==> config.mk <==
export PLATFORM = asap7
export DESIGN_NAME = axis_to_axi4_burst_writer
export DESIGN_NICKNAME = d
export VERILOG_FILES = /design/src/rtl/axi4_bridge_pkg.sv /design/src/rtl/axis_to_axi4_burst_writer.sv
export SDC_FILE = /design/constraint.sdc
export NUM_CORES = 1
export LEC_CHECK = 0
export ABC_AREA = 1
export ABC_CLOCK_PERIOD_IN_PS = 500
export BUFFER_PORTS_ARGS = -buffer_cell BUFx2_ASAP7_75t_R
export CORE_ASPECT_RATIO = 1.5
export CORE_MARGIN = 1.5
export CORE_UTILIZATION = 45
export CORNER = BC
export CTS_BUF_LIST = BUFx4_ASAP7_75t_R BUFx8_ASAP7_75t_R
export CTS_CLUSTER_DIAMETER = 25
export CTS_CLUSTER_SIZE = 24
export DETAILED_ROUTE_END_ITERATION = 8
export PLACE_DENSITY_LB_ADDON = 0.05
export SKIP_CTS_REPAIR_TIMING = 1
export SLEW_MARGIN = 10
export SYNTH_ARGS = -nofsm -noshare
export SYNTH_HDL_FRONTEND = slang
export SYNTH_SLANG_ARGS = --single-unit
==> constraint.sdc <==
# times in ps, capacitances in fF
create_clock -name clk_i -period 500 [get_ports clk_i]
set_clock_uncertainty 5 [all_clocks]
set_input_delay 100 -clock clk_i [delete_from_list [all_inputs] [get_ports clk_i]]
set_output_delay 100 -clock clk_i [all_outputs]
set_load 2 [all_outputs]
==> src/rtl/axi4_bridge_pkg.sv <==
// Shared types and helpers for the AXI4-Stream to AXI4 burst writer.
// Holds the FSM encoding, AXI4 burst constants and the 4 KB / 256-beat length clamp.
package axi4_bridge_pkg;

  typedef enum logic [1:0] {
    S_IDLE,
    S_ADDR,
    S_DATA,
    S_RESP
  } state_e;

  localparam logic [1:0]  BURST_INCR     = 2'b01;
  localparam int unsigned AXI4_MAX_BEATS = 256;

  // Beats in the next burst (1..256): limited by the packet remainder and the next 4 KB page.
  function automatic logic [8:0] calc_burst_len(input logic [31:0] beats_left,
                                                input logic [11:0] addr_lo,
                                                input logic [3:0]  size_log2);
    logic [12:0] to_4k;
    logic [8:0]  len;
    to_4k = (13'd4096 - {1'b0, addr_lo}) >> size_log2;
    len   = 9'(AXI4_MAX_BEATS);
    if (to_4k < 13'(len)) len = to_4k[8:0];
    if (beats_left < 32'(len)) len = beats_left[8:0];
    return len;
  endfunction

endpackage

==> src/rtl/axis_to_axi4_burst_writer.sv <==
// Writes one stream packet to memory as legal AXI4 INCR bursts; AW one cycle after first tvalid,
// W is a zero-latency passthrough so stream backpressure is wready, and only one burst is outstanding.
module axis_to_axi4_burst_writer
  import axi4_bridge_pkg::*;
#(
  parameter  int unsigned DATA_WIDTH     = 64,
  parameter  int unsigned ADDR_WIDTH     = 32,
  parameter  int unsigned MAX_PKT_SIZE_B = 9600,
  localparam int unsigned SIZE_W         = $clog2(MAX_PKT_SIZE_B + 1),
  localparam int unsigned BYTES          = DATA_WIDTH / 8
) (
  input  logic                  clk_i,
  input  logic                  rst_i,
  input  logic [SIZE_W-1:0]     pkt_size_i,
  input  logic [ADDR_WIDTH-1:0] addr_i,
  input  logic [DATA_WIDTH-1:0] pkt_tdata_i,
  input  logic [BYTES-1:0]      pkt_tkeep_i,
  input  logic                  pkt_tvalid_i,
  input  logic                  pkt_tlast_i,
  output logic                  pkt_tready_o,
  output logic [ADDR_WIDTH-1:0] mem_awaddr_o,
  output logic [7:0]            mem_awlen_o,
  output logic [2:0]            mem_awsize_o,
  output logic [1:0]            mem_awburst_o,
  output logic [3:0]            mem_awid_o,
  output logic                  mem_awlock_o,
  output logic [3:0]            mem_awcache_o,
  output logic [2:0]            mem_awprot_o,
  output logic [3:0]            mem_awqos_o,
  output logic                  mem_awvalid_o,
  input  logic                  mem_awready_i,
  output logic [DATA_WIDTH-1:0] mem_wdata_o,
  output logic [BYTES-1:0]      mem_wstrb_o,
  output logic                  mem_wlast_o,
  output logic                  mem_wvalid_o,
  input  logic                  mem_wready_i,
  input  logic [1:0]            mem_bresp_i,
  input  logic                  mem_bvalid_i,
  output logic                  mem_bready_o,
  output logic                  mem_arvalid_o,
  output logic                  mem_rready_o
);

  localparam int unsigned SIZE_LOG2 = $clog2(BYTES);

  state_e                state_q, state_d;
  logic [ADDR_WIDTH-1:0] cur_addr_q, cur_addr_d;
  logic [SIZE_W-1:0]     beats_left_q, beats_left_d;
  logic [SIZE_LOG2-1:0]  rem_q, rem_d;
  logic [8:0]            len_q, len_d;
  logic [8:0]            beat_cnt_q, beat_cnt_d;

  logic [SIZE_W:0]       size_rnd;
  logic [SIZE_W-1:0]     beats_in;
  logic [8:0]            len_now;
  logic [BYTES-1:0]      strb_last;
  logic                  burst_end;
  logic                  unused_ok;

  assign size_rnd  = {1'b0, pkt_size_i} + (SIZE_W + 1)'(BYTES - 1);
  assign beats_in  = SIZE_W'(size_rnd >> SIZE_LOG2);
  assign len_now   = calc_burst_len(32'(beats_left_q), cur_addr_q[11:0], 4'(SIZE_LOG2));
  assign strb_last = ~({BYTES{1'b1}} << rem_q);
  assign burst_end = (beat_cnt_q == len_q - 9'd1);

  // AW fields come straight from registers that cannot change while in ADDR.
  assign mem_awaddr_o  = cur_addr_q;
  assign mem_awlen_o   = 8'(len_now - 9'd1);
  assign mem_awsize_o  = 3'(SIZE_LOG2);
  assign mem_awburst_o = BURST_INCR;
  assign mem_awid_o    = '0;
  assign mem_awlock_o  = 1'b0;
  assign mem_awcache_o = '0;
  assign mem_awprot_o  = '0;
  assign mem_awqos_o   = '0;
  assign mem_wdata_o   = pkt_tdata_i;
  assign mem_arvalid_o = 1'b0;
  assign mem_rready_o  = 1'b0;
  assign unused_ok     = ^{pkt_tkeep_i, mem_bresp_i};

  always_comb begin
    state_d       = state_q;
    cur_addr_d    = cur_addr_q;
    beats_left_d  = beats_left_q;
    rem_d         = rem_q;
    len_d         = len_q;
    beat_cnt_d    = beat_cnt_q;
    pkt_tready_o  = 1'b0;
    mem_awvalid_o = 1'b0;
    mem_wvalid_o  = 1'b0;
    mem_wlast_o   = 1'b0;
    mem_wstrb_o   = '1;
    mem_bready_o  = 1'b0;
    unique case (state_q)
      S_IDLE: begin
        if (pkt_tvalid_i) begin
          cur_addr_d   = addr_i;
          rem_d        = pkt_size_i[SIZE_LOG2-1:0];
          beats_left_d = beats_in;
          beat_cnt_d   = '0;
          // A zero-length packet skips AW and is drained in DATA.
          state_d      = (beats_in == '0) ? S_DATA : S_ADDR;
        end
      end
      S_ADDR: begin
        mem_awvalid_o = 1'b1;
        if (mem_awready_i) begin
          len_d   = len_now;
          state_d = S_DATA;
        end
      end
      S_DATA: begin
        if (beats_left_q == '0) begin
          pkt_tready_o = 1'b1;
          if (pkt_tvalid_i && pkt_tlast_i) state_d = S_IDLE;
        end else begin
          pkt_tready_o = mem_wready_i;
          mem_wvalid_o = pkt_tvalid_i;
          mem_wlast_o  = burst_end;
          if (beats_left_q == SIZE_W'(1) && rem_q != '0) mem_wstrb_o = strb_last;
          if (pkt_tvalid_i && mem_wready_i) begin
            beats_left_d = beats_left_q - SIZE_W'(1);
            beat_cnt_d   = beat_cnt_q + 9'd1;
            if (burst_end) begin
              cur_addr_d = cur_addr_q + (ADDR_WIDTH'(len_q) << SIZE_LOG2);
              beat_cnt_d = '0;
              state_d    = S_RESP;
            end
          end
        end
      end
      S_RESP: begin
        mem_bready_o = 1'b1;
        if (mem_bvalid_i) state_d = (beats_left_q != '0) ? S_ADDR : S_IDLE;
      end
      default: state_d = S_IDLE;
    endcase
  end

  always_ff @(posedge clk_i or negedge rst_i) begin
    if (!rst_i) begin
      state_q      <= S_IDLE;
      cur_addr_q   <= '0;
      beats_left_q <= '0;
      rem_q        <= '0;
      len_q        <= '0;
      beat_cnt_q   <= '0;
    end else begin
      state_q      <= state_d;
      cur_addr_q   <= cur_addr_d;
      beats_left_q <= beats_left_d;
      rem_q        <= rem_d;
      len_q        <= len_d;
      beat_cnt_q   <= beat_cnt_d;
    end
  end

endmodule

# == Word-level counts from Yosys, hierarchy flattened ==
# Index checks and enable logic that the tools add are counted.
# Widths: inputs -> output; s select.
# classes
mux,37
eq_ne,14
magnitude_cmp,2
bitwise,1
n_addsub,7
reduce_logical,14
shift,1
# op_table
op,n
$mux 32,4
$pmux 32 s2,1
$mux 9,6
$mux 14,3
$add 32x12->32,1
$logic_not 14->1,2
$pmux 14 s2,1
$mux 8,3
$pmux 9 s2,1
$mux 2,8
$add 14x3->15 const B,1
$eq 14x1->1 const B,1
$lt 14x9->1,1
$reduce_bool 14->1,1
$sub 14x1->14 const B,1
$sub 13x12->13 const A,1
$ne 2x2->1 const B,6
$lt 10x9->1 const B,1
$add 9x1->9 const B,1
$eq 9x9->1,1
$mux 1,9
$ne 3x3->1 const B,3
$sub 9x1->9 const B,1
$not 8->8,1
other kinds (13),17
# word_totals
in_bits,127
ff_bits,69
out_inout_bits,140
word_cells,82

# == Longest topological paths before layout ==
# Gate-level depths: netlist (run 1).
# depth
word_depth,6
mapped_depth,21
ltp_nobuf,20

# == Worst setup path before layout (run 1) ==
# OpenSTA, ideal clock, no wires.
# synth_timing
path_kind,flip-flop to output port
from,"register cur_addr_q[4], in the netlist mem_awaddr_o[4]"
to,output port mem_awlen_o[5]
setup_slack_ps,56.8
t_required_ps,395.0
path_buffers,0
arrival_ps,338.2
stages_incl_launch_ff,17
cell_sequence,DFFASRHQNx1 -> NAND2x2 -> NOR2x2 -> NAND2x2 -> OAI21x1 -> AOI21x1 -> AOI211x1 -> NAND2x1 -> NOR2x1 -> OAI21x1 -> NAND2x2 -> NAND2x1 -> NAND2x2 -> NOR2x2 -> NAND2x2 -> OAI21x1 -> NAND2x2
# synth_between
elab_chain_cells,6
# synth_rtl
element,line,source
start: declaration,axis_to_axi4_burst_writer.sv:47,"logic [ADDR_WIDTH-1:0] cur_addr_q, cur_addr_d;"
start signal: assignment,axis_to_axi4_burst_writer.sv:150,cur_addr_q <= cur_addr_d;
$sub 13x12->13 (*),axi4_bridge_pkg.sv:21,"to_4k = (13'd4096 - {1'b0, addr_lo}) >> size_log2;"
$lt 10x9->1,axi4_bridge_pkg.sv:23,if (to_4k < 13'(len)) len = to_4k[8:0];
$mux 9 (*),axi4_bridge_pkg.sv:23,
$lt 14x9->1,axi4_bridge_pkg.sv:24,if (beats_left < 32'(len)) len = beats_left[8:0];
$mux 9 (*),axi4_bridge_pkg.sv:24,
$sub 8x1->8 (*),axis_to_axi4_burst_writer.sv:68,assign mem_awlen_o = 8'(len_now - 9'd1);
end: declaration,axis_to_axi4_burst_writer.sv:22,"output logic [7:0] mem_awlen_o,"
# Mark *: on every way between the ends. The rest lies on a longest branch, timed or not.

# == Worst setup path after layout (run 1) ==
# layout_timing
from,"register cur_addr_q[1], in the netlist mem_awaddr_o[1]"
to,output port mem_awlen_o[5]
# The elaborated chain is that of the path after synthesis.

==> results of run 1 <==
cell usage after synthesis:
library cell / instances / area share (%)
BUFx2: 119 / 8.5
AOI21x1: 26 / 3.0
INVx4: 1 / 0.086
AO221x1: 1 / 0.14
AO32x1: 3 / 0.34
OAI22x1: 11 / 1.6
BUFx3: 2 / 0.17
AO22x1: 5 / 0.64
INVx2: 3 / 0.17
OR4x1: 3 / 0.30
FAx1: 2 / 0.40
AOI22x1: 3 / 0.43
NAND3x1: 20 / 3.1
NOR2x2: 9 / 1.3
MAJx2: 1 / 0.13
INVx1: 99 / 4.3
AOI211x1: 1 / 0.17
BUFx6f: 5 / 0.72
DFFASRHQNx1: 69 / 26
NOR2x1: 73 / 6.3
XOR2x2: 32 / 5.0
TIEHIx1: 1 / 0.043
OA21x2: 21 / 2.1
XOR2x1: 1 / 0.17
NOR3x1: 7 / 1.1
AO21x1: 73 / 6.3
OR3x1: 3 / 0.26
AND3x1: 51 / 4.4
AND5x1: 1 / 0.11
OR2x2: 9 / 0.77
XNOR2x2: 8 / 1.3
AND2x2: 28 / 2.4
TIELOx1: 1 / 0.043
OAI21x1: 68 / 7.8
OA211x2: 2 / 0.23
NAND2x1: 91 / 7.8
NAND2x2: 16 / 2.3
AND4x1: 5 / 0.50
metal layers:
layer / part of all wire (%) / up-vias / track usage [%]
M7: 0 / - / 0
M6: 0.29 / 0 / 0.3694
M5: 4.7 / 34 / 2.960
M4: 9.8 / 181 / 3.484
M3: 51 / 364 / 19.31
M2: 34 / 4046 / 17.80
M1: - / 2904 / -
worst paths after layout:
path | start | cells after the start | end
max | mem_awaddr_o[1] | 19 | mem_awlen_o[5]
min | mem_awaddr_o[16] | 1 | mem_awaddr_o[16]
max reg2reg | len_q[1] | 12 | mem_awaddr_o[19]
min reg2reg | mem_awaddr_o[16] | 1 | mem_awaddr_o[16]
max in group asynchronous | rst_i | 2 | beats_left_q[5]
min in group asynchronous | rst_i | 1 | mem_awaddr_o[31]
cells by family after synthesis:
group	synth area share [%]
adders and majority gates	0.5296
and+or+nand+nor	30.65
other	0.08589
DFF	25.68
xor gates and xnor gates	6.470
AOI/OAI and AO/OA	22.67
buffers and inverters	13.91
layout make-up:
type	instances	area, sq um
clock buffer	11	1.123
fill	1431	107.4
inverter	103	4.607
timing repair buffer	157	12.51
multi-input combinational	574	61.64
tap	134	3.907
tie	93	4.068
sequential	69	26.16
clock inverter	4	0.3062
power groups by stage:
stage | Clock (mW) | Sequential (mW) | Combinational (mW)
after floorplan | 0 | 0.423 | 1.29
after global placement | 0 | 0.471 | 1.45
after detailed placement | 0 | 0.471 | 1.45
after CTS | 0.139 | 0.465 | 1.46
after global routing | 0.144 | 0.473 | 1.60
final | 0.135 | 0.464 | 1.52
through the flow:
stage | area, sq um | setup WS (ps)
6_report | 114.3 | -3.662
5_1_grt | 114.3 | -20.97
4_1_cts | 110.8 | -36.53
3_5_place_dp | 109.4 | 17.92
3_3_place_gp | 109.4 | 19.31
2_1_floorplan | 105.8 | 56.79
state kept, by name (all words and copies together) (netlist names):
register / count
len_q: 9
beat_cnt_q: 9
mem_awaddr_o: 32
state_q: 2
beats_left_q: 14
rem_q: 3
==> results.json, run 1 <==
{
  "status": "finished with violations",
  "failed_checks": "negative setup slack",
  "clock_latency_ps": 48,
  "finalWorstSetupSlack_ps": -3.662,
  "fin_crit_ps": 503.7,
  "p_comb_share_pct": 71.8,
  "gp_congestion": 0.5372,
  "ant_nets": 0,
  "avgSynthCellArea_sq_um": 0.1165,
  "hold_viol": 0,
  "slew_headroom_pct": 40.38,
  "first_iter_violations": 97,
  "final_util_pct": 51.55,
  "finalMaxSlewViolations": 0,
  "crit_family": "simple AND/OR/NAND/NOR gates",
  "routedWlPerCell_um": 2.127,
  "layout_common_cells": "100 x BUFx2, 99 x INVx1, 91 x NAND2x1",
  "portBuffers": 104,
  "htreeDepth": 3,
  "groute.usage.overall_pct": 9.024,
  "crit_type": "reg2out",
  "dr.pass1.iters": 3,
  "power.density_nw_per_um2": 18570,
  "cts_sinks": 69,
  "wl_m4_um": 238,
  "holdWs_ps": 35.78,
  "fin_crit_sh_pct": 100.7,
  "io_pins": 267,
  "yosys_warnings": 1,
  "rows": 67,
  "required_ps": 395,
  "nets": 1136,
  "arrival_ps": 399,
  "cp_cell_sequence": "NAND2x1 -> NOR2x2 -> NAND2x2 -> OAI21x1 -> BUFx6f -> BUFx4f -> OAI21x1 -> NAND2x1 -> NOR2x1 -> AOI21x1 -> AOI21x1 -> BUFx3 -> OAI21x1 -> NAND2x2 -> NOR2x2 -> BUFx3 -> NAND3x1 -> NAND2x2 -> BUFx3",
  "cpPeakStageDelay_ps": 54,
  "clkSlewWorstSetupHoldPaths_ps": 17,
  "die_height_um": 21.43,
  "p_seq_share_pct": 21.9,
  "min_path_type": "reg2reg",
  "dp.cells": 1096,
  "leakage_nw": 64.24,
  "dieWidth_um": 15.28,
  "insertedDiodeCount": 0,
  "max_cap_violations": 0,
  "slowest_stage": "DFFASRHQNx1",
  "vias": 7529,
  "vdd_ir_drop_max_mv": 3.035,
  "setup_tns_ps": -8.864,
  "yosysUniqueCellTypes": 38,
  "drc_errors": 0,
  "grt.overflow.total": 0,
  "intPower_mw": 1.066,
  "rsz0062_at_grt": "yes",
  "coreArea_sq_um": 221.7,
  "power_mw": 2.123,
  "critical_path.max_fanout": 7,
  "place_hpwl_mm": 1.891,
  "cts_root_buf": "BUFx4",
  "p_clk_share_pct": 6.4,
  "grt_pass1_vias": 7036,
  "finalSetupViolCount": 4,
  "tightest_slew_ps": 190.8,
  "syn_area_sq_um": 101.9,
  "crit_path_end_kind": "primary output",
  "syn2layout_area_growth_pct": 12.24,
  "synth_seq_cells": 69,
  "cts_buffers": 9,
  "grt_max_degree": 52,
  "wl_m2_um": 823,
  "cts_tree": "done",
  "critPathLaunchType": "register",
  "layout_commonest_cell": "BUFx2",
  "cts_buffer_depth": 2,
  "wl_m3_mm": 1.250,
  "synth-seq-area-share_pct": 25.68,
  "grt_pass1_wl_mm": 3.704,
  "fin_cells": 1145,
  "swShare_pct": 49.77,
  "drive_gt1_share_pct": 30.17,
  "drt_wl_total_mm": 2.435,
  "via_per_inst": 6.576,
  "syn_inst": 874,
  "crit_buf_inv": 5,
  "reg2reg_slack_ps": 106,
  "dieArea_sq_um": 327.5,
  "fmax_mhz": 1985,
  "initial_core_util_pct": 45.93,
  "power.net_switching_mw": 1.057
}
Note: power is estimated with default switching activity, not from simulation.
==> run 2: changes to the inputs <==
Settings changed: ABC_CLOCK_PERIOD_IN_PS 500 to 480.
Clock period 500 ps to 480 ps, I/O delays scaled along.
==> results.json, run 2 (synthesis results as in run 1) <==
{
  "clock_latency_ps": 48,
  "cts_root_buf": "BUFx4",
  "dieWidth_um": 15.28,
  "max_cap_violations": 0,
  "die_height_um": 21.43,
  "vias": 7598,
  "dp_slack_ps": 7.567,
  "min_path_cells": 1,
  "drive_gt1_share_pct": 31.31,
  "dieArea_sq_um": 327.5,
  "portBuffers": 104,
  "cts_tree": "done",
  "insertedDiodeCount": 0,
  "tightest_slew_ps": 196.2,
  "wl_m3_mm": 1.277,
  "io_pins": 267,
  "syn2layout_area_growth_pct": 14.09,
  "via_per_inst": 6.573,
  "status": "finished with violations",
  "htreeDepth": 3,
  "layout_common_cells": "100 x BUFx2, 99 x INVx1, 89 x NAND2x1",
  "cts_buffers": 9,
  "setup_tns_ps": -63.72,
  "p_comb_share_pct": 71.6,
  "critPathLaunchType": "register",
  "wl_m4_um": 211,
  "drc_errors": 0,
  "leakage_nw": 66.05,
  "cp_cell_sequence": "BUFx3 -> AND2x4 -> NAND2x2 -> NOR2x2 -> AOI21x1 -> BUFx6f -> AOI21x1 -> NOR2x1 -> NOR2x2 -> NAND2x1 -> NOR2x1 -> OAI21x1 -> BUFx3 -> NAND2x2 -> NAND2x2 -> NAND2x2 -> NOR2x2 -> NAND2x2 -> OAI21x1 -> NAND2x2 -> BUFx3",
  "power.net_switching_mw": 1.116,
  "coreArea_sq_um": 221.7,
  "intPower_mw": 1.169,
  "hold_viol": 0,
  "clkSlewWorstSetupHoldPaths_ps": 17,
  "critical_path.max_fanout": 5,
  "gp_congestion": 0.5450,
  "wl_m2_um": 855,
  "slowest_stage": "DFFASRHQNx1",
  "p_clk_share_pct": 7.4,
  "finalWorstSetupSlack_ps": -15.43,
  "cts_sinks": 69,
  "finalMaxSlewViolations": 0,
  "ant_nets": 0,
  "power_mw": 2.285,
  "rsz0062_at_grt": "yes",
  "arrival_ps": 394,
  "largest_reg_flops": 32,
  "swShare_pct": 48.85,
  "grt_pass1_wl_mm": 3.717,
  "slew_headroom_pct": 38.69,
  "min_path_type": "reg2reg",
  "place_hpwl_mm": 1.913,
  "cpPeakStageDelay_ps": 52,
  "grt_pass1_vias": 7075,
  "nets": 1146,
  "required_ps": 379,
  "failed_checks": "negative setup slack",
  "cts_buffer_depth": 2,
  "fmax_mhz": 2018,
  "routedWlPerCell_um": 2.119,
  "grt.overflow.total": 0,
  "power.density_nw_per_um2": 19660,
  "postLayoutCellArea_sq_um": 116.2,
  "fin_crit_ps": 495.4,
  "groute.usage.overall_pct": 9.050,
  "drt_wl_total_mm": 2.450,
  "vdd_ir_drop_max_mv": 3.625,
  "placed_area_sq_um": 109.9,
  "layout_commonest_cell": "BUFx2",
  "rows": 67,
  "dr.pass1.iters": 3,
  "first_iter_violations": 132,
  "grt_max_degree": 53,
  "holdWs_ps": 35.49,
  "crit_type": "reg2out",
  "fin_crit_sh_pct": 103.2,
  "initial_core_util_pct": 45.93,
  "crit_path_end_kind": "primary output",
  "cpMostUsedCell": "NAND2x2",
  "worst-r2r-cell-count": 12,
  "p_seq_share_pct": 21.1,
  "finalSetupViolCount": 6
}
[run 2: final cells by class]
| class | count | area [sq um] |
|---|---|---|
| well taps | 134 | 3.907 |
| clock buffers | 13 | 1.618 |
| repair buffers | 167 | 13.59 |
| multi-input cells | 574 | 62.05 |
| tie cells | 93 | 4.068 |
| clock inverters | 3 | 0.2041 |
| inverters | 103 | 4.607 |
| flip-flops and latches | 69 | 26.16 |
| fillers | 1377 | 105.5 |
[run 2: path summary, 6_finish.rpt]
check	from	endpoint	slack (ps)
worst max-delay path	mem_awaddr_o[3]	mem_awlen_o[6]	-15
worst min-delay path	mem_awaddr_o[16]	mem_awaddr_o[16]	35
worst max register to register	len_q[1]	mem_awaddr_o[19]	99
worst min register to register	mem_awaddr_o[16]	mem_awaddr_o[16]	35
max in group asynchronous	rst_i	mem_awaddr_o[16]	316
min in group asynchronous	rst_i	mem_awaddr_o[29]	76
[run 2: power by group through the flow]
stage	sequential (mW)	combinational, mW	clock [mW]
2_1_floorplan	0.440	1.34	0
3_3_place_gp	0.489	1.52	0
3_5_place_dp	0.489	1.52	0
4_1_cts	0.484	1.53	0.171
5_1_grt	0.492	1.71	0.177
6_report	0.482	1.63	0.168
[run 2: per-stage QoR]
stage,instances,utilization [%]
detailed placement,1100,49.58
CTS,1116,50.40
finish,1156,52.40
global route,1156,52.40
floorplan,965,-
global placement,1100,49.58
[run 2: layer usage]
metal  up-vias  GRT usage [%]  share of wire [%]
M2        4163          18.12                 35
M1        2924              -                  -
M4         165          3.326                8.6
M7           -              0                  0
M5          34          2.800                4.0
M6           0         0.3694               0.29
M3         312          19.40                 52
[run 2: worst max-delay path: cells and delay by family (launching register included)]
kind	cells	cell delay, ps
AO/OA/AOI/OAI	4	62
buffers and inverters	4	73
flip-flops	1	52
AND/OR/NAND/NOR	13	151
